The PDK used here is ASAP7 with modified .lib files: the timing, capacitance and power values were changed, while the .lef, .gds and wire RC files are unchanged. All results below are for the modified .lib, and differ from what the original PDK gives.

$ cat config.mk
export PLATFORM = asap7
export DESIGN_NAME = pe_array_sequencer
export DESIGN_NICKNAME = d
export VERILOG_FILES = /design/src/rtl/pe_seq_pkg.sv /design/src/rtl/pe_cfg_loader.sv /design/src/rtl/pe_array_sequencer.sv
export SDC_FILE = /design/constraint.sdc
export NUM_CORES = 1
export LEC_CHECK = 0
export ABC_AREA = 1
export BC_NLDM_LIB_FILES = /design/modified/asap7sc7p5t_AO_RVT_FF_nldm_211120.lib /design/modified/asap7sc7p5t_INVBUF_RVT_FF_nldm_220122.lib /design/modified/asap7sc7p5t_OA_RVT_FF_nldm_211120.lib /design/modified/asap7sc7p5t_SIMPLE_RVT_FF_nldm_211120.lib /design/modified/asap7sc7p5t_SEQ_RVT_FF_nldm_220123.lib
export BUFFER_PORTS_ARGS = -buffer_cell BUFx2_ASAP7_75t_R
export CAP_MARGIN = 20
export CORE_UTILIZATION = 30
export CORNER = BC
export CTS_CLUSTER_DIAMETER = 5
export DETAILED_ROUTE_END_ITERATION = 6
export MAX_ROUTING_LAYER = M5
export PLACE_DENSITY = 0.64
export SLEW_MARGIN = 30
export SYNTH_ARGS = -nofsm -noshare
export SYNTH_HDL_FRONTEND = slang
export SYNTH_SLANG_ARGS = --single-unit
$ cat constraint.sdc
# times in ps, capacitances in fF
create_clock -name clk -period 280 [get_ports clk]
set_input_delay 14 -clock clk [delete_from_list [all_inputs] [get_ports clk]]
set_output_delay 14 -clock clk [all_outputs]
set_load 5 [all_outputs]
$ cat src/rtl/pe_seq_pkg.sv
// Shared types and default sizing for the PE array sequencer.
package pe_seq_pkg;

   localparam int NUM_PE_DEF    = 16;
   localparam int CTX_WIDTH_DEF = 121;
   localparam int CTX_DEPTH_DEF = 16;
   localparam int ITER_W        = 16;
   localparam int CP_W          = 16;

   typedef enum logic [1:0] {
      S_IDLE = 2'd0,
      S_LOAD = 2'd1,
      S_RUN  = 2'd2,
      S_DONE = 2'd3
   } seq_state_e;

endpackage

$ cat src/rtl/pe_cfg_loader.sv
// Context-major config loader: walks PE index then slot, drops overflow words,
// and presents registered write strobes to the PE context caches.
module pe_cfg_loader
   import pe_seq_pkg::*;
#(
   parameter int NUM_PE    = NUM_PE_DEF,
   parameter int CTX_WIDTH = CTX_WIDTH_DEF,
   parameter int CTX_DEPTH = CTX_DEPTH_DEF,
   parameter int CTX_AW    = $clog2(CTX_DEPTH)
) (
   input  logic                 clk,
   input  logic                 rst_n,
   input  logic                 accept_i,
   input  logic                 last_i,
   input  logic [CTX_WIDTH-1:0] data_i,
   input  logic                 clr_i,
   input  logic                 err_clr_i,
   output logic                 pe_wr_o,
   output logic [NUM_PE-1:0]    pe_sel_o,
   output logic [CTX_AW-1:0]    pe_addr_o,
   output logic [CTX_WIDTH-1:0] pe_data_o,
   output logic                 err_o
);
   localparam int PE_IW = (NUM_PE > 1) ? $clog2(NUM_PE) : 1;

   logic [PE_IW-1:0]  pe_idx_q, pe_idx_d;
   logic [CTX_AW-1:0] slot_q, slot_d;
   logic              full_q, full_d;
   logic              err_q, err_d;
   logic              wr;

   assign wr    = accept_i && !full_q;
   assign err_o = err_q;

   always_comb begin
      pe_idx_d = pe_idx_q;
      slot_d   = slot_q;
      full_d   = full_q;
      err_d    = err_q;
      if (err_clr_i)
         err_d = 1'b0;
      if (accept_i && full_q)
         err_d = 1'b1;
      if (clr_i || (accept_i && last_i)) begin
         pe_idx_d = '0;
         slot_d   = '0;
         full_d   = 1'b0;
      end else if (wr) begin
         if (pe_idx_q == PE_IW'(NUM_PE - 1)) begin
            pe_idx_d = '0;
            // Last slot of last PE written: everything after this is dropped
            if (slot_q == CTX_AW'(CTX_DEPTH - 1))
               full_d = 1'b1;
            else
               slot_d = slot_q + CTX_AW'(1);
         end else begin
            pe_idx_d = pe_idx_q + PE_IW'(1);
         end
      end
   end

   always_ff @(posedge clk or negedge rst_n) begin
      if (!rst_n) begin
         pe_idx_q  <= '0;
         slot_q    <= '0;
         full_q    <= 1'b0;
         err_q     <= 1'b0;
         pe_wr_o   <= 1'b0;
         pe_sel_o  <= '0;
         pe_addr_o <= '0;
         pe_data_o <= '0;
      end else begin
         pe_idx_q <= pe_idx_d;
         slot_q   <= slot_d;
         full_q   <= full_d;
         err_q    <= err_d;
         pe_wr_o  <= wr;
         if (wr) begin
            pe_sel_o  <= NUM_PE'(1) << pe_idx_q;
            pe_addr_o <= slot_q;
            pe_data_o <= data_i;
         end
      end
   end

endmodule

$ cat src/rtl/pe_array_sequencer.sv
// CGRA PE array sequencer: config load, broadcast start and global context pointer.
// Optional RUN-cycle counter enabled by defining PE_SEQ_PERF_EN.
//
// state  | meaning
// IDLE   | ready for config words or run_req
// LOAD   | streaming context words into PE caches
// RUN    | stepping cp through num_ctx contexts x num_iter iterations
// DONE   | one-cycle completion pulse
module pe_array_sequencer
   import pe_seq_pkg::*;
#(
   parameter int NUM_PE    = NUM_PE_DEF,
   parameter int CTX_WIDTH = CTX_WIDTH_DEF,
   parameter int CTX_DEPTH = CTX_DEPTH_DEF,
   parameter int CTX_AW    = $clog2(CTX_DEPTH)
) (
   input  logic                 clk,
   input  logic                 rst_n,
   input  logic                 cfg_valid_i,
   output logic                 cfg_ready_o,
   input  logic [CTX_WIDTH-1:0] cfg_data_i,
   input  logic                 cfg_last_i,
   input  logic                 run_req_i,
   input  logic                 abort_i,
   input  logic [CTX_AW:0]      num_ctx_i,
   input  logic [ITER_W-1:0]    num_iter_i,
   output logic                 pe_wr_o,
   output logic [NUM_PE-1:0]    pe_sel_o,
   output logic [CTX_AW-1:0]    pe_addr_o,
   output logic [CTX_WIDTH-1:0] pe_data_o,
   output logic                 pe_start_o,
   output logic [CP_W-1:0]      cp_o,
   output logic                 busy_o,
   output logic                 done_o,
   output logic                 err_o,
   output logic [31:0]          cycle_cnt_o
);
   seq_state_e        state_q, state_d;
   logic [CP_W-1:0]   cp_q, cp_d, ctx_last_q, ctx_last_d;
   logic [ITER_W-1:0] iter_q, iter_d, num_iter_q, num_iter_d;
   logic              first_q, first_d;
   logic              cfg_acc, run_acc;
   logic [CTX_AW:0]   ctx_eff;

   assign cfg_ready_o = ((state_q == S_IDLE) || (state_q == S_LOAD)) && !abort_i;
   assign cfg_acc     = cfg_valid_i && cfg_ready_o;
   // Config has priority over a simultaneous run request
   assign run_acc     = (state_q == S_IDLE) && run_req_i && !cfg_valid_i && !abort_i;
   assign cp_o        = cp_q;
   assign busy_o      = (state_q == S_LOAD) || (state_q == S_RUN);

   always_comb begin
      ctx_eff = num_ctx_i;
      if (num_ctx_i == '0)
         ctx_eff = (CTX_AW + 1)'(1);
      else if (num_ctx_i > (CTX_AW + 1)'(CTX_DEPTH))
         ctx_eff = (CTX_AW + 1)'(CTX_DEPTH);
   end

   always_comb begin
      state_d    = state_q;
      cp_d       = cp_q;
      iter_d     = iter_q;
      first_d    = 1'b0;
      ctx_last_d = ctx_last_q;
      num_iter_d = num_iter_q;
      pe_start_o = 1'b0;
      done_o     = 1'b0;
      case (state_q)
         S_IDLE: begin
            if (cfg_acc) begin
               state_d = cfg_last_i ? S_IDLE : S_LOAD;
            end else if (run_acc) begin
               state_d    = S_RUN;
               cp_d       = '0;
               iter_d     = '0;
               first_d    = 1'b1;
               ctx_last_d = CP_W'(ctx_eff) - CP_W'(1);
               num_iter_d = num_iter_i;
            end
         end
         S_LOAD: begin
            if (cfg_acc && cfg_last_i)
               state_d = S_IDLE;
         end
         S_RUN: begin
            pe_start_o = first_q && (num_iter_q != '0);
            if (num_iter_q == '0) begin
               state_d = S_DONE;
               cp_d    = '0;
            end else if (cp_q == ctx_last_q) begin
               cp_d   = '0;
               iter_d = iter_q + ITER_W'(1);
               if (iter_d == num_iter_q)
                  state_d = S_DONE;
            end else begin
               cp_d = cp_q + CP_W'(1);
            end
         end
         S_DONE: begin
            done_o  = 1'b1;
            state_d = S_IDLE;
         end
         default: state_d = S_IDLE;
      endcase
      if (abort_i) begin
         state_d = S_IDLE;
         cp_d    = '0;
         iter_d  = '0;
         first_d = 1'b0;
      end
   end

   always_ff @(posedge clk or negedge rst_n) begin
      if (!rst_n) begin
         state_q    <= S_IDLE;
         cp_q       <= '0;
         iter_q     <= '0;
         first_q    <= 1'b0;
         ctx_last_q <= '0;
         num_iter_q <= '0;
      end else begin
         state_q    <= state_d;
         cp_q       <= cp_d;
         iter_q     <= iter_d;
         first_q    <= first_d;
         ctx_last_q <= ctx_last_d;
         num_iter_q <= num_iter_d;
      end
   end

   pe_cfg_loader #(
      .NUM_PE    (NUM_PE),
      .CTX_WIDTH (CTX_WIDTH),
      .CTX_DEPTH (CTX_DEPTH),
      .CTX_AW    (CTX_AW)
   ) u_loader (
      .clk       (clk),
      .rst_n     (rst_n),
      .accept_i  (cfg_acc),
      .last_i    (cfg_last_i),
      .data_i    (cfg_data_i),
      .clr_i     (abort_i),
      .err_clr_i (run_acc),
      .pe_wr_o   (pe_wr_o),
      .pe_sel_o  (pe_sel_o),
      .pe_addr_o (pe_addr_o),
      .pe_data_o (pe_data_o),
      .err_o     (err_o)
   );

`ifdef PE_SEQ_PERF_EN
   logic [31:0] cyc_q;

   always_ff @(posedge clk or negedge rst_n) begin
      if (!rst_n)
         cyc_q <= '0;
      else if (run_acc)
         cyc_q <= '0;
      else if (state_q == S_RUN)
         cyc_q <= cyc_q + 32'd1;
   end

   assign cycle_cnt_o = cyc_q;
`else
   assign cycle_cnt_o = '0;
`endif

endmodule

$ cat asap7_excerpts/config.mk
# Excerpt of asap7/config.mk
# A value set with ?= is a default, which the design's own settings replace.
export DONT_USE_CELLS          = *x1p*_ASAP7* *xp*_ASAP7*
export DONT_USE_CELLS          += SDF* ICG*
export IO_PLACER_H             ?= M4
export IO_PLACER_V             ?= M5
export PLACE_DENSITY ?= 0.60
export MIN_ROUTING_LAYER       ?= M2
export MIN_CLK_ROUTING_LAYER   ?= M4
export MAX_ROUTING_LAYER       ?= M7
$ cat asap7_excerpts/tech.lef
# Excerpt of asap7/lef/asap7_tech_1x_201209.lef
LAYER M2
  TYPE ROUTING ;
  DIRECTION HORIZONTAL ;
  WIDTH 0.018 ;
  PITCH 0.045 0.036 ;
END M2
LAYER M3
  TYPE ROUTING ;
  DIRECTION VERTICAL ;
  PITCH 0.036 ;
  WIDTH 0.018 ;
END M3
LAYER M4
  TYPE ROUTING ;
  DIRECTION HORIZONTAL ;
  PITCH 0.048 ;
  WIDTH 0.024 ;
END M4
LAYER M5
  TYPE ROUTING ;
  DIRECTION VERTICAL ;
  PITCH 0.048 ;
  WIDTH 0.024 ;
END M5
LAYER M6
  TYPE ROUTING ;
  DIRECTION HORIZONTAL ;
  PITCH 0.064 ;
  WIDTH 0.032 ;
END M6
LAYER M7
  TYPE ROUTING ;
  DIRECTION VERTICAL ;
  PITCH 0.064 ;
  WIDTH 0.032 ;
  TYPE ROUTING ;
  DIRECTION VERTICAL ;
END M7
# Excerpt of asap7/lef/asap7sc7p5t_28_R_1x_220121a.lef
SITE asap7sc7p5t
  CLASS CORE ;
  SIZE 0.054 BY 0.270 ;
END asap7sc7p5t
$ cat asap7_excerpts/setRC.tcl
# Excerpt of asap7/setRC.tcl
# kohm/um and fF/um, for estimates until the routed wires are extracted.
set_layer_rc -layer M2 -resistance 4.62311E-02 -capacitance 1.84542E-01
set_layer_rc -layer M3 -resistance 3.63251E-02 -capacitance 1.53955E-01
set_layer_rc -layer M4 -resistance 2.03083E-02 -capacitance 1.89434E-01
set_layer_rc -layer M5 -resistance 1.93005E-02 -capacitance 1.71593E-01
set_layer_rc -layer M6 -resistance 1.18619E-02 -capacitance 1.76146E-01
set_layer_rc -layer M7 -resistance 1.25311E-02 -capacitance 1.47030E-01
set_wire_rc -signal -resistance 3.23151E-02 -capacitance 1.73323E-01
set_wire_rc -clock -resistance 5.13971E-02 -capacitance 1.44549E-01
$ cat asap7_excerpts/modified/cells.lib
/* Modified .lib (not the original ASAP7 values) */
/* An excerpt, not the whole library; the values are the modified ones that the flow read. It holds,
   for a selection of cell families, the type with the most instances after synthesis of run 1. It
   also covers part of the worst setup path after synthesis of run 1. Some of that path's arcs have
   their delay table, with only the index points near the path's slews and loads. Further tables are
   examples, with their first few index points only. Units and nominal conditions, the same in each
   file, are given once. Other cells, attributes and tables are omitted. */
/* /design/modified/asap7sc7p5t_AO_RVT_FF_nldm_211120.lib (modified) */
library (asap7sc7p5t_AO_RVT_FF_nldm_211120) {
  delay_model : table_lookup;
  capacitive_load_unit (1,ff);
  leakage_power_unit : "1pW";
  time_unit : "1ps";
  voltage_unit : "1V";
  input_threshold_pct_fall : 50;
  input_threshold_pct_rise : 50;
  nom_voltage : 0.77;
  output_threshold_pct_fall : 50;
  output_threshold_pct_rise : 50;
  slew_lower_threshold_pct_fall : 10;
  slew_lower_threshold_pct_rise : 10;
  slew_upper_threshold_pct_fall : 90;
  slew_upper_threshold_pct_rise : 90;
  lu_table_template (delay_template_7x7_x1) {
    variable_1 : input_net_transition;
    variable_2 : total_output_net_capacitance;
  }
  power_lut_template (power_template_7x7_x1) {
    variable_1 : input_transition_time;
    variable_2 : total_output_net_capacitance;
  }
  cell (AO21x1_ASAP7_75t_R) {
    area : 0.08748;
    leakage_power () {
      value : 36.0866;
    }
    pin (Y) {
      direction : output;
      function : "(A1 * A2) + (B)";
      max_capacitance : 46.08;
      timing () {
        related_pin : "A1";
        timing_sense : positive_unate;
        timing_type : combinational;
        cell_rise (delay_template_7x7_x1) {
          index_1 ("5, 10, 20");
          index_2 ("0.72, 1.44, 2.88");
          values ( \
            "17.1046, 20.2601, 25.912", \
            "18.3226, 21.4831, 27.1275", \
            "20.339, 23.5574, 29.2619" \
          );
        }
      }
      internal_power () {
        related_pin : "B";
        when : "(!A1 * !A2)";
        rise_power (power_template_7x7_x1) {
          index_1 ("5, 10, 20");
          index_2 ("0.72, 1.44");
          values ( \
            "0.164423, 0.172158", \
            "0.156528, 0.162893", \
            "0.151906, 0.157675" \
          );
        }
      }
    }
    pin (A1) {
      direction : input;
      capacitance : 0.570407;
    }
    pin (A2) {
      direction : input;
      capacitance : 0.583439;
    }
    pin (B) {
      direction : input;
      capacitance : 0.583706;
    }
  }
}
/* /design/modified/asap7sc7p5t_INVBUF_RVT_FF_nldm_220122.lib (modified) */
library (asap7sc7p5t_INVBUF_RVT_FF_nldm_211120) {
  lu_table_template (delay_template_7x7_x1) {
    variable_1 : input_net_transition;
    variable_2 : total_output_net_capacitance;
  }
  cell (BUFx2_ASAP7_75t_R) {
    area : 0.0729;
    leakage_power () {
      value : 67.8433;
    }
    pin (Y) {
      direction : output;
      function : "A";
      max_capacitance : 92.16;
      timing () {
        related_pin : "A";
        timing_sense : positive_unate;
        timing_type : combinational;
        cell_rise (delay_template_7x7_x1) {
          index_1 ("5, 10, 20");
          index_2 ("1.44, 2.88, 5.76");
          values ( \
            "14.6296, 17.2662, 21.9415", \
            "16.3875, 19.0174, 23.6955", \
            "19.5028, 22.1162, 26.7825" \
          );
        }
      }
    }
    pin (A) {
      direction : input;
      capacitance : 0.779007;
    }
  }
  cell (INVx1_ASAP7_75t_R) {
    area : 0.04374;
    leakage_power () {
      value : 12.7203;
    }
    pin (Y) {
      direction : output;
      function : "!A";
      max_capacitance : 46.08;
      timing () {
        related_pin : "A";
        timing_sense : negative_unate;
        timing_type : combinational;
        cell_rise (delay_template_7x7_x1) {
          index_1 ("5, 10, 20");
          index_2 ("0.72, 1.44");
          values ( \
            "4.99362, 6.89237", \
            "6.41468, 8.50924", \
            "8.42575, 11.208" \
          );
        }
      }
    }
    pin (A) {
      direction : input;
      capacitance : 0.635856;
    }
  }
}
/* /design/modified/asap7sc7p5t_OA_RVT_FF_nldm_211120.lib (modified) */
library (asap7sc7p5t_OA_RVT_FF_nldm_211120) {
  lu_table_template (delay_template_7x7_x1) {
    variable_1 : input_net_transition;
    variable_2 : total_output_net_capacitance;
  }
  cell (OA21x2_ASAP7_75t_R) {
    area : 0.10206;
    leakage_power () {
      value : 61.5644;
    }
    pin (Y) {
      direction : output;
      function : "(A1 * B) + (A2 * B)";
      max_capacitance : 92.16;
    }
    pin (A1) {
      direction : input;
      capacitance : 0.624541;
    }
    pin (A2) {
      direction : input;
      capacitance : 0.654975;
    }
    pin (B) {
      direction : input;
      capacitance : 0.642684;
    }
  }
  cell (OAI21x1_ASAP7_75t_R) {
    area : 0.11664;
    pin (Y) {
      direction : output;
      function : "(!A1 * !A2) + (!B)";
      max_capacitance : 46.08;
      timing () {
        related_pin : "A1";
        timing_sense : negative_unate;
        timing_type : combinational;
        cell_rise (delay_template_7x7_x1) {
          index_1 ("10, 20, 40");
          index_2 ("2.88, 5.76, 11.52");
          values ( \
            "17.3858, 26.0195, 43.3828", \
            "21.1898, 29.894, 47.0634", \
            "27.3812, 37.5606, 54.806" \
          );
        }
      }
    }
    pin (A1) {
      direction : input;
      capacitance : 1.2516;
    }
    pin (A2) {
      direction : input;
      capacitance : 1.08971;
    }
    pin (B) {
      direction : input;
      capacitance : 1.39268;
    }
  }
}
/* /design/modified/asap7sc7p5t_SIMPLE_RVT_FF_nldm_211120.lib (modified) */
library (asap7sc7p5t_SIMPLE_RVT_FF_nldm_250407) {
  lu_table_template (delay_template_7x7) {
    variable_1 : input_net_transition;
    variable_2 : total_output_net_capacitance;
  }
  power_lut_template (power_template_7x7) {
    variable_1 : input_transition_time;
    variable_2 : total_output_net_capacitance;
  }
  cell (AND3x1_ASAP7_75t_R) {
    area : 0.08748;
    cell_leakage_power : 47.0721;
    leakage_power () {
      value : 47.0721;
    }
    pin (Y) {
      direction : output;
      function : "(A * B * C)";
      max_capacitance : 46.08;
      timing () {
        related_pin : "A";
        timing_sense : positive_unate;
        timing_type : combinational;
        cell_rise (delay_template_7x7) {
          index_1 ("5, 10, 20");
          index_2 ("0.72, 1.44");
          values ( \
            "14.431, 16.7764", \
            "15.5814, 17.9138", \
            "17.8619, 20.2065" \
          );
        }
      }
      internal_power () {
        related_pin : "C";
        rise_power (power_template_7x7) {
          index_1 ("5, 10, 20");
          index_2 ("0.72, 1.44, 2.88");
          values ( \
            "0.630097, 0.647209, 0.667857", \
            "0.611518, 0.628445, 0.649157", \
            "0.59428, 0.605353, 0.623804" \
          );
        }
      }
    }
    pin (A) {
      direction : input;
      capacitance : 0.875451;
    }
    pin (B) {
      direction : input;
      capacitance : 0.820679;
    }
    pin (C) {
      direction : input;
      capacitance : 0.864859;
    }
  }
  cell (NAND2x1_ASAP7_75t_R) {
    area : 0.08748;
    cell_leakage_power : 32.13;
    leakage_power () {
      value : 32.13;
    }
    pin (Y) {
      direction : output;
      function : "(!A) + (!B)";
      max_capacitance : 46.08;
      timing () {
        related_pin : "A";
        timing_sense : negative_unate;
        timing_type : combinational;
        cell_rise (delay_template_7x7) {
          index_1 ("10, 20");
          index_2 ("0.72, 1.44, 2.88");
          values ( \
            "9.39398, 11.4082, 15.3268", \
            "12.2943, 14.6909, 18.764" \
          );
        }
      }
    }
    pin (A) {
      direction : input;
      capacitance : 1.26241;
    }
    pin (B) {
      direction : input;
      capacitance : 1.26424;
    }
  }
  cell (NAND3x1_ASAP7_75t_R) {
    area : 0.16038;
    pin (Y) {
      direction : output;
      function : "(!A) + (!B) + (!C)";
      max_capacitance : 46.08;
      timing () {
        related_pin : "A";
        timing_sense : negative_unate;
        timing_type : combinational;
        cell_fall (delay_template_7x7) {
          index_1 ("20, 40");
          index_2 ("0.72, 1.44");
          values ( \
            "7.79301, 10.0802", \
            "9.18388, 12.2122" \
          );
        }
      }
    }
    pin (A) {
      direction : input;
      capacitance : 1.6622;
    }
    pin (B) {
      direction : input;
      capacitance : 1.61689;
    }
    pin (C) {
      direction : input;
      capacitance : 1.56009;
    }
  }
  cell (NOR2x1_ASAP7_75t_R) {
    area : 0.08748;
    cell_leakage_power : 18.3492;
    leakage_power () {
      value : 18.3492;
    }
    pin (Y) {
      direction : output;
      function : "(!A * !B)";
      max_capacitance : 46.08;
    }
    pin (A) {
      direction : input;
      capacitance : 1.13302;
    }
    pin (B) {
      direction : input;
      capacitance : 1.14836;
    }
  }
  cell (NOR2x2_ASAP7_75t_R) {
    area : 0.1458;
    pin (Y) {
      direction : output;
      function : "(!A * !B)";
      max_capacitance : 92.16;
      timing () {
        related_pin : "A";
        timing_sense : negative_unate;
        timing_type : combinational;
        cell_fall (delay_template_7x7) {
          index_1 ("40, 80");
          index_2 ("2.88, 5.76, 11.52");
          values ( \
            "21.3468, 27.7205, 38.0881", \
            "27.7517, 36.1387, 49.7346" \
          );
        }
      }
    }
    pin (A) {
      direction : input;
      capacitance : 2.19264;
    }
    pin (B) {
      direction : input;
      capacitance : 2.31564;
    }
  }
  cell (OR4x1_ASAP7_75t_R) {
    area : 0.10206;
    cell_leakage_power : 34.145;
    leakage_power () {
      value : 34.145;
    }
    pin (Y) {
      direction : output;
      function : "(A) + (B) + (C) + (D)";
      max_capacitance : 46.08;
      timing () {
        related_pin : "D";
        timing_sense : positive_unate;
        timing_type : combinational;
        cell_fall (delay_template_7x7) {
          index_1 ("5, 10");
          index_2 ("0.72, 1.44");
          values ( \
            "22.6749, 25.236", \
            "23.3824, 25.9417" \
          );
        }
      }
    }
    pin (A) {
      direction : input;
      capacitance : 0.742331;
    }
    pin (B) {
      direction : input;
      capacitance : 0.693419;
    }
    pin (C) {
      direction : input;
      capacitance : 0.691937;
    }
    pin (D) {
      direction : input;
      capacitance : 0.712401;
    }
  }
  cell (TIEHIx1_ASAP7_75t_R) {
    area : 0.04374;
    cell_leakage_power : 0.380532;
    leakage_power () {
      value : 0.380532;
    }
    pin (H) {
      direction : output;
      function : "1";
    }
  }
  cell (XOR2x2_ASAP7_75t_R) {
    area : 0.16038;
    cell_leakage_power : 86.746;
    leakage_power () {
      value : 86.746;
    }
    pin (Y) {
      direction : output;
      function : "(A * !B) + (!A * B)";
      max_capacitance : 92.16;
      timing () {
        related_pin : "A";
        timing_sense : non_unate;
        timing_type : combinational;
        cell_fall (delay_template_7x7) {
          index_1 ("10, 20");
          index_2 ("1.44, 2.88");
          values ( \
            "19.6761, 22.1742", \
            "22.7666, 25.2515" \
          );
        }
      }
    }
    pin (A) {
      direction : input;
      capacitance : 1.03566;
    }
    pin (B) {
      direction : input;
      capacitance : 1.12501;
    }
  }
}
/* /design/modified/asap7sc7p5t_SEQ_RVT_FF_nldm_220123.lib (modified) */
library (asap7sc7p5t_SEQ_RVT_FF_nldm_220123) {
  lu_table_template (delay_template_7x7) {
    variable_1 : input_net_transition;
    variable_2 : total_output_net_capacitance;
  }
  power_lut_template (passive_power_template_7x1) {
    variable_1 : input_transition_time;
  }
  cell (DFFASRHQNx1_ASAP7_75t_R) {
    area : 0.37908;
    leakage_power () {
      value : 93.4288;
    }
    pin (QN) {
      direction : output;
      function : "IQN";
      max_capacitance : 46.08;
      timing () {
        related_pin : "CLK";
        timing_sense : non_unate;
        timing_type : rising_edge;
        cell_rise (delay_template_7x7) {
          index_1 ("5, 10, 20");
          index_2 ("2.88, 5.76, 11.52");
          values ( \
            "43.5271, 52.6244, 68.0996", \
            "44.9634, 54.0588, 69.5688", \
            "47.5086, 56.6069, 72.1111" \
          );
        }
      }
    }
    pin (CLK) {
      direction : input;
      capacitance : 0.548436;
      internal_power () {
        when : "(!D * !RESETN * !SETN * !QN)";
        rise_power (passive_power_template_7x1) {
          index_1 ("5, 10");
          values ( \
            "0.54858, 0.540642" \
          );
        }
      }
    }
    pin (D) {
      direction : input;
      capacitance : 0.679538;
    }
    pin (RESETN) {
      direction : input;
      capacitance : 0.875171;
    }
    pin (SETN) {
      direction : input;
      capacitance : 1.26926;
    }
    ff (IQN,IQNN) {
      clear : "!SETN";
      clocked_on : "CLK";
      next_state : "!D";
      preset : "!RESETN";
    }
  }
}
(results with the modified .lib)
Cells and area after synthesis of run 1, for the excerpt's cell types:

Cells by type
* INVx1: number 213, area of all instances 9.317 µm²
* DFFASRHQNx1: number 207, area of all instances 78.470 µm²
* AND3x1: number 168, area of all instances 14.697 µm²
* AO21x1: number 163, area of all instances 14.259 µm²
* BUFx2: number 83, area of all instances 6.051 µm²
* NAND2x1: number 41, area of all instances 3.587 µm²
* NOR2x1: number 24, area of all instances 2.100 µm²
* XOR2x2: number 19, area of all instances 3.047 µm²
* OA21x2: number 15, area of all instances 1.531 µm²
* OAI21x1: number 12, area of all instances 1.400 µm²
* OR4x1: number 7, area of all instances 0.714 µm²
* NAND3x1: number 5, area of all instances 0.802 µm²
* NOR2x2: number 1, area of all instances 0.146 µm²
* TIEHIx1: number 1, area of all instances 0.044 µm²
* types not in the excerpt (25): number 111, area of all instances 13.224 µm²
* all cells: number 1070, area of all instances 149.387 µm²

Slew, load and delay along the worst setup path after synthesis of run 1:

OpenSTA, ideal clock, no wires.

* kind: register -> register
* clock arrival at the launching flip-flop: 0.0 ps

Arc by arc
* DFFASRHQNx1: timing arc CLK -> QN, edges rise -> rise, input transition 0.0 ps, fanout 7, load 7.74 fF, arc delay 56.5 ps, output arrival 56.5 ps
* NOR2x2: timing arc A -> Y, edges rise -> fall, input transition 51.7 ps, fanout 4, load 5.96 fF, arc delay 30.6 ps, output arrival 87.1 ps
* NAND2x2: timing arc A -> Y, edges fall -> rise, input transition 36.0 ps, fanout 4, load 5.02 fF, arc delay 22.3 ps, output arrival 109.4 ps
* OR2x6: timing arc A -> Y, edges rise -> rise, input transition 26.1 ps, fanout 3, load 5.31 fF, arc delay 19.8 ps, output arrival 129.2 ps
* OAI21x1: timing arc A2 -> Y, edges rise -> fall, input transition 9.2 ps, fanout 1, load 1.26 fF, arc delay 9.5 ps, output arrival 138.7 ps
* NAND2x1: timing arc B -> Y, edges fall -> rise, input transition 19.6 ps, fanout 2, load 2.30 fF, arc delay 15.4 ps, output arrival 154.1 ps
* XOR2x2: timing arc A -> Y, edges rise -> fall, input transition 18.9 ps, fanout 2, load 1.35 fF, arc delay 22.3 ps, output arrival 176.4 ps
* OR4x1: timing arc D -> Y, edges fall -> fall, input transition 8.3 ps, fanout 1, load 1.24 fF, arc delay 25.0 ps, output arrival 201.4 ps
* OAI21x1: timing arc A1 -> Y, edges fall -> rise, input transition 11.2 ps, fanout 2, load 2.92 fF, arc delay 18.0 ps, output arrival 219.3 ps
* NAND3x1: timing arc A -> Y, edges rise -> fall, input transition 27.2 ps, fanout 1, load 1.22 fF, arc delay 10.1 ps, output arrival 229.4 ps
* NAND2x1: timing arc A -> Y, edges fall -> rise, input transition 14.6 ps, fanout 1, load 0.68 fF, arc delay 10.6 ps, output arrival 240.0 ps

* arrival time: 240.0 ps
* data required time: 265.8 ps
* path slack: 25.8 ps

(results with the modified .lib)
==> summary by stage, run 1 <==
Run status
The run finished, with violations left. The final reports fail on setup timing.

CTS
TritonCTS built the clock tree. In this run the clock root is driven by a BUFx8. The level count of the clock H-tree is 2. The number of clock buffers added by TritonCTS is 36. At the later pin of the worst-skew pair, clock insertion delay measures 89 ps. Counting every sink on the clock net gives 207. Clock-pin slew was measured on the worst setup and hold paths at 10 ps. The clock passes through at most 3 buffers.

Yosys
For this run, the register share of the synthesized area comes to 52.5%. In this run, distinct cell masters in the synthesized netlist total 39. The post-synthesis async set-or-reset flop share is 100%. The flip-flop and latch count after synthesis is 207.

The average instance in the mapped netlist occupies 0.140 um^2. The combined area of all synthesized cells is 149 um^2. The synthesis warning total is 1. The gate count after technology mapping is 1070. For this run, the leading register cell type out of synthesis is DFFASRHQNx1.

Global route
The M2 routing resource usage after global routing is 19.0%. The global-route congestion overflow total is 0. The global routing usage on M4 is 3.78%. For this run, global-route usage on M3 was measured as 16.8%. Entering global routing, the biggest net connects 66 pins. The number of global-route vias before repair is 12400. The first-pass GRT wire length is 6560 um. The overall track demand over capacity in global routing is 11.1%. The layer flagged by global routing as most heavily used is M2.

Place
The routability congestion estimate from global placement is 0.636. The standard cell area after detailed placement is 184 um^2. Input and output buffers added on the ports amount to 310. The total instance count after detailed placement is 1722. Once detailed placement completed, the half-perimeter wirelength came to 2840 um.

Timing
The final setup slack of the worst path is -2.26 ps. The count of final setup violators is 6. Headroom to the max-slew limit came out at 58.2%. The number of hold violations in the final report was 0. Setup repair after global routing left no endpoint under its margin. The minimum clock period after layout is 282 ps. The number of pins exceeding their max-slew limit in the final report came to 0. The worst path uses 101% of the clock period. The slew at the pin with the worst max-slew slack is 134 ps. Based on the critical path, the design can be clocked at up to 3.54 GHz. The clock skew after layout is 10.8 ps.

Route
The routed layout has 14600 vias. The ratio of routed vias to standard cells is 6.15. Once detail routing completed, the nets flagged for antenna violations numbered 0.

The detailed-router iteration count before antenna repair is 4. Wires add up to 4690 um. The number of design rule violations left after detail routing is 0. The detailed router's first-iteration violation count is 234. Dividing the detail-routed wire length by the instance count gives 1.98 um.

Setup path
The cell with the most instances on the worst path is BUFx2. At the worst endpoint, the arrival time is 352 ps. The minimum setup slack among reg-to-reg paths is -2 ps. The kind of critical path is reg -> reg.

The worst setup path is launched from a flop. The largest stage delay on the critical path is 59 ps. The worst setup path is captured at a flop. The slowest library cell on the worst path is DFFASRHQNx1. Along the worst path, the maximum fanout reaches 40.

The critical path goes through AND3x4, BUFx4, AND3x1, BUFx2, AO21x1, BUFx2. STA puts the critical path data required time at 349 ps.

Floorplan
For this configuration, the core starts out at a cell density of 30.3%. Pin placement for this block handled 343 I/O pins. In this run the vertical extent of the chip is 24.3 um.

The die covers 591 um^2. The standard-cell row count is 82. The floorplan core area is 493 um^2. The horizontal die dimension is 24.3 um.

Power and ir drop
The worst-case IR drop observed on VDD is 11.4 mV. The total power density per cell area is 35700 nW/um^2. The leakage power figure is 79.7 nW.

Layout
In the final layout, the multi-input gates occupy 55.1 um^2. The total non-filler cell area in the finished layout is 242 um^2. The number of fill cells is 2082. In the final layout, the share of cells above drive strength 1 is 47.9%. The filler-free cell count of the finished design is 2368.

Relative to the synthesized area, the layout overhead comes to 61.9%. The count of antenna diodes in the layout is 0. The combined flip-flop and latch cell area is 78.5 um^2.

The final net count is 2327.

Hold path
The tightest min-delay check is of the in -> reg type.

Run
The number of violations of the max-capacitance limit is 0.
registers in the layout, summed over array words and instances, names as in the netlist:
register and cells:
u_loader.err_o 1, u_loader.pe_data_o 121, u_loader.pe_sel_o 16, cp_o 16, u_loader.pe_wr_o 1, num_iter_q 16
iter_q 16, ctx_last_q 4, u_loader.pe_idx_q 4, u_loader.full_q 1, u_loader.slot_q 4, first_q 1
state_q 2, u_loader.pe_addr_o 4
area by class of cell:
type                    instances  share of cell area [%]
clock inverters                25                    1.73
repair buffers                919                    28.2
tie cells                     239                    4.32
inverters                     219                    4.00
flip-flops and latches        207                    32.4
multi-input cells             557                    22.8
clock buffers                  38                    4.59
well taps                     164                    1.98
path summary, 6_finish.rpt:
kind                                 from  cells past startpoint                 endpoint
setup / recovery               state_q[1]                      6   u_loader.pe_data_o[71]
hold / removal             cfg_data_i[50]                      6   u_loader.pe_data_o[50]
setup reg to reg               state_q[1]                      6   u_loader.pe_data_o[71]
hold reg to reg                iter_q[15]                      1               iter_q[15]
max in group asynchronous           rst_n                      7  u_loader.pe_data_o[120]
min in group asynchronous           rst_n                      5   u_loader.pe_data_o[48]
worst max-delay path, delay by kind of cell (launching register included):
kind | cells | cell delay [ps]
flip-flops | 1 | 59
AND/OR/NAND/NOR | 2 | 64
AO/OA/AOI/OAI | 1 | 17
buffers and inverters | 3 | 84
report_power, final:
part	internal, mW	switching (mW)
Clock	1.86	0.756
Sequential	2.41	0.179
Combinational	1.84	1.58
what timing repair did:
action | CTS | global route
resized for setup | 0 | 1
hold buffers | 358 | 223
endpoints found under the setup margin | 0 | 1
setup buffers | 0 | 0
endpoints found under the hold margin | 218 | 75
layout by cell type, fill, tap and decap left out, types with 12 or more instances in the layout:
cell type    count
NAND2x1         40
AND2x2          15
INVx2           12
BUFx2          890
AND5x1          17
BUFx3           18
XOR2x2          19
NOR2x1          24
OAI21x1         12
TIELOx1         32
AND3x1         167
BUFx16f         31
AO21x1         163
OA21x2          15
TIEHIx1        207
DFFASRHQNx1    207
INVx1          218
through the flow:
| stage | total power, mW | hold WS [ps] | setup slack [ps] | setup TNS (ps) | utilization (%) |
|---|---|---|---|---|---|
| after floorplan | 4.45 | -1.89 | 25.8 | 0 | - |
| after global placement | 5.22 | 35.7 | 25.0 | 0 | 37.3 |
| after CTS | 8.32 | -46.4 | 11.7 | 0 | 45.7 |
| after global routing | 8.81 | -0.851 | 0.351 | 0 | 49.1 |
| final | 8.63 | 1.94 | -2.26 | -8.56 | 49.1 |
| after detailed placement | 5.24 | 35.9 | 21.3 | 0 | 37.3 |
logic make-up (layout without fill, tap and decap cells):
kind of cell | Yosys count | after routing | share of synthesized area (%)
AND/OR/NAND/NOR | 302 | 302 | 18.7
other | 2 | 239 | 0.0586
buffers and inverters | 304 | 1201 | 10.7
flip-flops | 207 | 207 | 52.5
XOR/XNOR | 37 | 37 | 4.07
AO/OA/AOI/OAI | 218 | 218 | 14.0
per-layer routing:
layer / wire length (um) / up-vias / share of wire (%)
M1: - / 5403 / -
M2: 1540 / 7692 / 33
M3: 2290 / 1250 / 49
M4: 674 / 212 / 14
M5: 183 / 0 / 3.9
M6: 0 / 0 / 0
M7: 0 / - / 0
synth_stat cells (2+ instances only):
master | count | area [um^2]
INVx1 | 213 | 9.32
DFFASRHQNx1 | 207 | 78.5
AND3x1 | 168 | 14.7
AO21x1 | 163 | 14.3
BUFx2 | 83 | 6.05
NAND2x1 | 41 | 3.59
NOR2x1 | 24 | 2.10
XOR2x2 | 19 | 3.05
AND5x1 | 17 | 1.98
AND2x2 | 15 | 1.31
OA21x2 | 15 | 1.53
OAI21x1 | 12 | 1.40
AND4x1 | 9 | 0.919
OAI22x1 | 9 | 1.31
XOR2x1 | 9 | 1.57
XNOR2x2 | 8 | 1.28
AO22x1 | 7 | 0.919
OR4x1 | 7 | 0.714
INVx2 | 6 | 0.350
AO32x1 | 5 | 0.583
NAND3x1 | 5 | 0.802
AOI21x1 | 4 | 0.467
OR2x2 | 4 | 0.350
OR3x1 | 4 | 0.350
NAND2x2 | 2 | 0.292
Power figures use the tool's default switching activity.
==> inputs of run 2 (changes only) <==
--- a/config.mk
+++ b/config.mk
@@ -13,9 +13,11 @@
 export CORNER = BC
 export CTS_CLUSTER_DIAMETER = 5
 export DETAILED_ROUTE_END_ITERATION = 6
+export GPL_TIMING_DRIVEN = 0
 export MAX_ROUTING_LAYER = M5
 export PLACE_DENSITY = 0.64
 export SLEW_MARGIN = 30
 export SYNTH_ARGS = -nofsm -noshare
 export SYNTH_HDL_FRONTEND = slang
 export SYNTH_SLANG_ARGS = --single-unit
+export TNS_END_PERCENT = 1
(results with the modified .lib)
==> summary by stage, run 2 (synthesized netlist as in run 1, its figures left out) <==
Power and ir drop
The total power of the final layout is 8.97 mW (+4.0%). The switching power is 2.54 mW (+0.94%). The sequential share of power is 29.0% (-1.0 points).

The portion of total power attributed to combinational logic came to 36.5% (-3.1 points). The worst-case vdd ir drop is 12.4 mV (+8.7%). The fraction of power spent switching nets came to 28.3% (-0.85 points). The total power density per cell area is 36200 nW/um^2 (+1.4%). The design internal power was 6.43 mW (+5.2%). The leakage power figure came to 84.9 nW (+6.5%). The clock share of power is 34.5% (+4.1 points).

Setup path
The start of the worst register-to-register path is iter_q[0]. The slowest library cell on the worst path is DFFASRHQNx1. In this design, the critical path's most frequently occurring cell is OAI21x1. The minimum setup slack among reg-to-reg paths is 7 ps (+10 ps). STA classifies the critical path startpoint as a flop. The required time reported for the critical path endpoint came to 347 ps (-2 ps).

The worst register-to-register path ends at state_q[0]. The arrival time reported for the critical path endpoint is 340 ps (-12 ps). The worst setup path is captured at a flop. The critical path goes through NOR2x2, NAND2x2, OR2x6, OAI21x1, NAND2x1, XOR2x2, OR4x1, OAI21x1, NAND2x1, OAI21x1. The depth of the most critical reg-to-reg path came to 10 (+4). The largest stage delay on the critical path is 60 ps (about the same). The top fanout value on the critical path is 7 (-83%). The kind of critical path is reg -> reg.

Floorplan
The die area is 591 um^2 (unchanged). The floorplan core area is 493 um^2 (unchanged). The boundary pin count is 343 (unchanged). The standard-cell row count is 82 (unchanged).

The horizontal die dimension is 24.3 um (unchanged). The chip height came to 24.3 um (unchanged). The initial core utilization came to 30.3% (unchanged).

Timing
The clock skew after layout was 11.7 ps (+0.897 ps). The count of final setup violators is 0 (-6). The sum of negative setup slack is 0 ps (+8.56 ps). The worst hold margin is 1.94 ps (+0.00668 ps). The number of hold violations in the final report is 0 (unchanged).

The final setup slack of the worst path is 7.33 ps (+9.59 ps). Setup repair after global routing could not meet its margin everywhere. The normalized max-slew margin is 32.7% (-26 points).

The share of the clock period used by the worst path is 97.4% (-3.4 points). The number of pins exceeding their max-slew limit in the final report is 0 (unchanged). The minimum clock period after layout is 273 ps (-9.59 ps).

The fmax came to 3.67 GHz (+3.5%). The slew at the pin with the worst max-slew slack is 215 ps (+81.8 ps).

Route
The routed length per instance came to 2.03 um (+2.5%). The number of routed nets with antenna violations is 0 (unchanged). The number of design rule violations left after detail routing was 0 (unchanged). The ratio of routed vias to standard cells came to 6.13 (-0.23%). The routed wire length is 4950 um (+5.6%).

The detailed router's first-iteration violation count is 300 (+28%). The via count of the routed design came to 15000 (+2.8%). The detailed-router iteration count before antenna repair was 4 (unchanged).

Hold path
The worst hold path terminates at u_loader.pe_data_o[28]. The number of stages on the worst hold path is 6 (unchanged). The startpoint identified for the worst hold timing path is cfg_data_i[28].

The worst hold path belongs to the class in -> reg.

Global route
The overall track demand over capacity in global routing is 11.5% (+0.36 points). The pin count of the biggest net entering global routing was 74 (+12%). The global-route congestion overflow total is 0 (unchanged). The number of global-route vias before repair was 12800 (+3.5%). The first-pass GRT wire length came to 6740 um (+2.7%).

CTS
The level count of the clock H-tree is 2 (unchanged). The number of buffers added by the clock tree synthesis step was 39 (+8.3%). The post-CTS setup repair buffer count is 0 (unchanged). The clock sink count was 207 (unchanged). TritonCTS built the clock tree. In this run the clock root is driven by a BUFx8.

The clock tree buffer depth is 3 (unchanged). The later-pin clock latency in the skew report was 89 ps (about the same). The clock-pin slew on the worst setup and hold paths was 12 ps (+2 ps).

Place
The routability congestion estimate from global placement was 0.642 (+0.90%). The total instance count after detailed placement is 1783 (+3.5%). The detailed placer's ending HPWL is 3060 um (+7.7%). The standard cell area after detailed placement was 188 um^2 (+2.4%).

The port buffer count is 310 (unchanged). The worst setup slack after placement was 10.0 ps (-11.3 ps).

Layout
The area growth from synthesis to final layout is 66.1%. The final net count is 2393 (+2.8%). The flip-flop count of the largest register, all copies and words added came to 121 (unchanged).

The register ranked first by flip-flop count is u_loader.pe_data_o. The area of the multi-input gates is 55.0 um^2 (-0.19%). The share of post-route cells with drive strength above 1 was 49.6% (+1.7 points). In the layout the commonest cells are BUFx2, INVx1, DFFASRHQNx1, TIEHIx1, AND3x1. The count of antenna diodes in the layout is 0 (unchanged). The number of fill cells is 2122 (+1.9%).

The total non-filler cell area in the finished layout is 248 um^2 (+2.6%). The filler-free cell count of the finished design is 2439 (+3.0%). The library cell used most frequently in the layout, excluding fill and tap cells, is BUFx2. The combined flip-flop and latch cell area came to 78.5 um^2 (unchanged).

The core occupancy in the finished layout is 50.4% (+1.3 points).

Run status
The run finished with clean final reports.

Run
The number of violations of the max-capacitance limit came to 0 (unchanged).
## run 2: cell types whose count changed in the layout (fill, tap and decap cells not counted), sizes merged
cell | before | now
BUF | 957 | 1031
CKINVDC | 8 | 5
## run 2: layer usage
metal	up-vias	GRT usage, %	routed length (um)
M1	5538	-	-
M2	7895	19.7	1570
M6	0	-	0
M5	0	2.51	188
M7	-	-	0
M3	1301	17.7	2460
M4	225	3.28	727
## run 2: final cells by class
type                    instances  share of cell area (%)
well taps                     164                    1.93
flip-flops and latches        207                    31.6
plain buffers                  85                    2.54
clock inverters                22                    1.22
repair buffers                897                    26.7
clock buffers                  49                    5.69
multi-input cells             557                    22.1
inverters                     219                    3.90
tie cells                     239                    4.21
## run 2: timing repair
action / 4_1_cts / 5_1_grt
hold buffers: 372 / 213
setup endpoints to repair: 0 / 38
endpoints found under the hold margin: 288 / 118
## run 2: worst max path at each step
stage | startpoint | endpoint | slack [ps]
2_1_floorplan | iter_q[0] | state_q[1] | 26
3_3_place_gp | rst_n | cp_o[3] | -71
3_5_place_dp | iter_q[0] | state_q[1] | 10
4_1_cts | state_q[1] | u_loader.pe_data_o[43] | 3
5_1_grt | iter_q[0] | state_q[1] | -1
6_report | iter_q[0] | state_q[0] | 7
## run 2: power groups by stage
stage                     registers [mW]  clock network [mW]  logic, mW
after floorplan                     2.60                   0       1.85
after global placement              2.64                   0       2.60
after detailed placement            2.63                   0       2.62
after CTS                           2.59                3.11       3.00
after global routing                2.62                3.18       3.36
final                               2.60                3.10       3.27
## run 2: critical path: cells and delay by family (launching register included)
family,cells,cell delay [ps]
AND/OR/NAND/NOR,6,127
flip-flops,1,60
AO/OA/AOI/OAI,3,41
XOR/XNOR,1,24
==> inputs of run 3 (changes only) <==
--- a/config.mk
+++ b/config.mk
@@ -5,7 +5,6 @@
 export SDC_FILE = /design/constraint.sdc
 export NUM_CORES = 1
 export LEC_CHECK = 0
-export ABC_AREA = 1
 export BC_NLDM_LIB_FILES = /design/modified/asap7sc7p5t_AO_RVT_FF_nldm_211120.lib /design/modified/asap7sc7p5t_INVBUF_RVT_FF_nldm_220122.lib /design/modified/asap7sc7p5t_OA_RVT_FF_nldm_211120.lib /design/modified/asap7sc7p5t_SIMPLE_RVT_FF_nldm_211120.lib /design/modified/asap7sc7p5t_SEQ_RVT_FF_nldm_220123.lib
 export BUFFER_PORTS_ARGS = -buffer_cell BUFx2_ASAP7_75t_R
 export CAP_MARGIN = 20
(results with the modified .lib)
==> summary by stage, run 3 <==
Run status
The flow ran to the end, and the final reports show no timing, DRC or antenna violations.

Timing
The number of pins exceeding their max-slew limit in the final report is 0 (unchanged). The minimum clock period after layout is 275 ps (+2.46 ps). The count of final setup violators was 0 (unchanged). Setup repair after global routing left no endpoint under its margin. The final setup slack of the worst path is 4.87 ps (-2.46 ps).

The share of the clock period used by the worst path is 98.3% (+0.88 points). The slew at the pin with the worst max-slew slack came to 223 ps (+7.60 ps). The clock skew after layout is 8.31 ps (-3.37 ps).

The fmax is 3.63 GHz (-0.89%). The normalized max-slew margin is 30.3% (-2.4 points). The sum of negative setup slack came to 0 ps (unchanged).

The number of hold violations in the final report is 0 (unchanged).

Run
The number of violations of the max-capacitance limit is 0 (unchanged).

Layout
The area of the multi-input gates is 56.6 um^2 (+3.1%). Leaving out fill and tap cells, the most frequent cell in the layout is BUFx2. The count of antenna diodes in the layout is 0 (unchanged). The area growth from synthesis to final layout is 66.4%. The final net count came to 2399 (+0.25%).

The number of fill cells is 2107 (-0.71%). The core occupancy in the finished layout is 50.8% (+0.42 points). The register with the most flip-flops in the final layout is u_loader.pe_data_o.

The combined flip-flop and latch cell area is 78.5 um^2 (unchanged). The filler-free cell count of the finished design is 2448 (+0.37%). The flip-flop count of the largest register, all copies and words added came to 121 (unchanged). The share of post-route cells with drive strength above 1 is 51.3% (+1.7 points).

In the layout the commonest cells are BUFx2, DFFASRHQNx1, TIEHIx1.

Route
The detailed router's first-iteration violation count is 242 (-19%). The amount of wire on M3 after detailed routing is 2340 um (-5.0%). The number of routed nets with antenna violations was 0 (unchanged).

The via count of the routed design is 15200 (+1.3%). The wire length on M4 is 640 um (-12%). The detailed-router iteration count before antenna repair came to 4 (unchanged). The ratio of routed vias to standard cells is 6.19 (+0.94%). The routed length per instance was 1.98 um (-2.6%).

The wire length the detailed router placed on M2 is 1590 um (+0.89%). The number of design rule violations left after detail routing is 0 (unchanged). The routed wire length was 4840 um (-2.2%).

CTS
The number of buffers added by the clock tree synthesis step is 43 (+10%). CTS placed an instance of BUFx8 at the clock tree root. The clock-pin slew on the worst setup and hold paths is 10 ps (-2 ps).

The later-pin clock latency in the skew report is 87 ps (about the same). The clock tree buffer depth is 3 (unchanged). The post-CTS setup repair buffer count is 0 (unchanged). TritonCTS built the clock tree. The level count of the clock H-tree was 2 (unchanged). The clock sink count is 207 (unchanged).

Floorplan
The boundary pin count is 343 (unchanged). The standard-cell row count is 82 (unchanged). The initial core utilization is 30.5% (+0.20 points). The horizontal die dimension is 24.5 um (+0.64%).

The die area came to 599 um^2 (+1.3%). The chip height is 24.5 um (+0.64%). The floorplan core area is 496 um^2 (+0.73%).

Yosys
DFFASRHQNx1 takes more of the synthesized area than any other cell. The mean instance size in the synthesized netlist is 0.141 um^2 (+0.83%). The sequential cell area fraction in the yosys report came to 51.8% (-0.72 points). The flip-flop and latch count after synthesis came to 207 (unchanged). The proportion of netlist area held by the largest area contributor came to 51.8% (-0.72 points). The synthesis warning total is 1 (unchanged). The most frequent cell after synthesis is DFFASRHQNx1.

The combined area of all synthesized cells is 151 um^2 (+1.4%). The number of distinct standard cells referenced by the synthesized netlist is 41 (+5.1%). Sorting the synthesized cells by how often they occur yields DFFASRHQNx1, INVx1, AO21x1. Among all flip-flop cells after synthesis, the most frequent one is DFFASRHQNx1.

The gate count after technology mapping is 1076 (+0.56%). The post-synthesis async set-or-reset flop share is 100% (unchanged). After synthesis, the cell types taking the most area are DFFASRHQNx1, AO21x1, AND3x1.

Global route
The pin count of the biggest net entering global routing came to 63 (-15%). The overall track demand over capacity in global routing is 11.3% (-0.22 points). The first-pass GRT wire length is 6680 um (-0.79%).

The number of global-route vias before repair is 12900 (+0.38%). The global-route congestion overflow total is 0 (unchanged).

Setup path
The total stage count of the critical path is 8 (-2). The top fanout value on the critical path is 10 (+3). The worst setup path is captured at a flop. The number of buffer and inverter stages on the critical path is 2 (+2). By startpoint and endpoint, the worst setup path is classified as reg -> reg. For this design, the slowest cell found on the critical path is DFFASRHQNx1. In this design, the largest share of critical-path delay is due to simple AND/OR/NAND/NOR gates. The required time reported for the critical path endpoint is 352 ps (+5 ps). The depth of the most critical reg-to-reg path came to 8 (-2). The largest stage delay on the critical path came to 58 ps (-2 ps). STA classifies the critical path startpoint as a flop. The minimum setup slack among reg-to-reg paths is 5 ps (-2 ps). Traced cell by cell, the critical path runs through OR4x2, BUFx6f, OR5x1, BUFx6f, XNOR2x2, AND5x1, AND5x1, OA21x2. The arrival time reported for the critical path endpoint is 347 ps (+7 ps).

Hold path
The class of the tightest hold or removal check is in -> reg. The number of stages on the worst hold path is 5 (-1).

Place
The detailed placer's ending HPWL is 2950 um (-3.5%). The worst setup slack after placement is 9.28 ps (-0.737 ps). The routability congestion estimate from global placement was 0.633 (-1.4%). The port buffer count was 310 (unchanged). The total instance count after detailed placement is 1790 (+0.39%).

Power and ir drop
The design internal power is 5.24 mW (-19%). The worst-case vdd ir drop is 9.53 mV (-23%). The total power of the final layout is 6.82 mW (-24%). The total power density per cell area was 27100 nW/um^2 (-25%). The leakage power figure is 87.6 nW (+3.1%). The fraction of power spent switching nets is 23.2% (-5.1 points).

The switching power came to 1.58 mW (-38%). The clock share of power is 51.1% (+17 points). The portion of total power attributed to combinational logic is 22.8% (-14 points). The sequential share of power is 26.1% (-2.9 points).
## run 3: changes by cell type after synthesis, sizes merged, moves of 6 or more
cell | before | now
OAI22 | 9 | 1
INV | 219 | 199
OR5 | 1 | 10
XNOR2 | 9 | 26
AND3 | 169 | 141
XOR2 | 28 | 8
OA21 | 15 | 24
AND4 | 9 | 20
AND5 | 17 | 11
AO22 | 8 | 1
BUF | 85 | 98
OR4 | 7 | 17
OR3 | 5 | 24
NAND2 | 43 | 25
## run 3: final cells by class
class,count,area share (%)
inverter,199,3.47
sequential,207,31.1
tap,164,1.90
timing repair buffer,893,26.3
clock inverter,21,1.01
buffer,98,3.00
tie,239,4.15
multi-input combinational,570,22.5
clock buffer,57,6.55
## run 3: per-stage QoR
| step | area [um^2] | hold slack [ps] |
|---|---|---|
| 3_5_place_dp | 191 | 21.3 |
| 2_1_floorplan | 162 | -1.89 |
| 5_1_grt | 252 | -0.188 |
| 4_1_cts | 237 | -48.2 |
| 3_3_place_gp | 189 | 36.0 |
| 6_report | 252 | 2.81 |
## run 3: path summary, 6_finish.rpt
path / startpoint / endpoint
setup reg to reg: iter_q[0] / state_q[0]
hold reg to reg: u_loader.pe_sel_o[14] / u_loader.pe_sel_o[14]
setup / recovery: iter_q[0] / state_q[0]
hold / removal: cfg_valid_i / u_loader.slot_q[2]
max in group asynchronous: rst_n / u_loader.pe_data_o[105]
min in group asynchronous: rst_n / cp_o[10]
## run 3: power groups by stage
stage	Combinational, mW	Sequential [mW]	Clock (mW)
after floorplan	0.802	1.79	0
after global placement	1.15	1.82	0
after detailed placement	1.16	1.80	0
after CTS	1.41	1.78	3.51
after global routing	1.59	1.79	3.57
final	1.55	1.78	3.49
## run 3: what timing repair did
action,4_1_cts,5_1_grt
gates resized for setup,0,1
setup endpoints to repair,0,10
endpoints found under the hold margin,311,112
hold buffers,375,205
## run 3: cell families (layout without fill, tap and decap cells)
group                      after synthesis  count (layout)  share of synthesized area, %
xor gates and xnor gates                34              34                          3.60
DFF                                    207             207                          51.8
other                                    2             239                        0.0578
AOI/OAI and AO/OA                      229             229                          14.9
and+or+nand+nor                        306             306                          18.8
buffers and inverters                  297            1268                          10.7
adders and majority gates                1               1                        0.0866
## run 3: per-layer routing
layer | track usage (%) | part of all wire [%] | vias up
M4 | 3.21 | 13 | 278
M6 | - | 0 | 0
M3 | 17.6 | 48 | 1223
M5 | 2.70 | 5.7 | 0
M7 | - | 0 | -
M1 | - | - | 5630
M2 | 18.8 | 33 | 8025
## run 3: worst reg2reg max path, stage delays in order, from the launching register on
cell and delay (ps):
DFFASRHQNx1 58, OR4x2 37, BUFx6f 19, OR5x1 35
BUFx6f 20, XNOR2x2 22, AND5x1 25, AND5x1 25
OA21x2 19
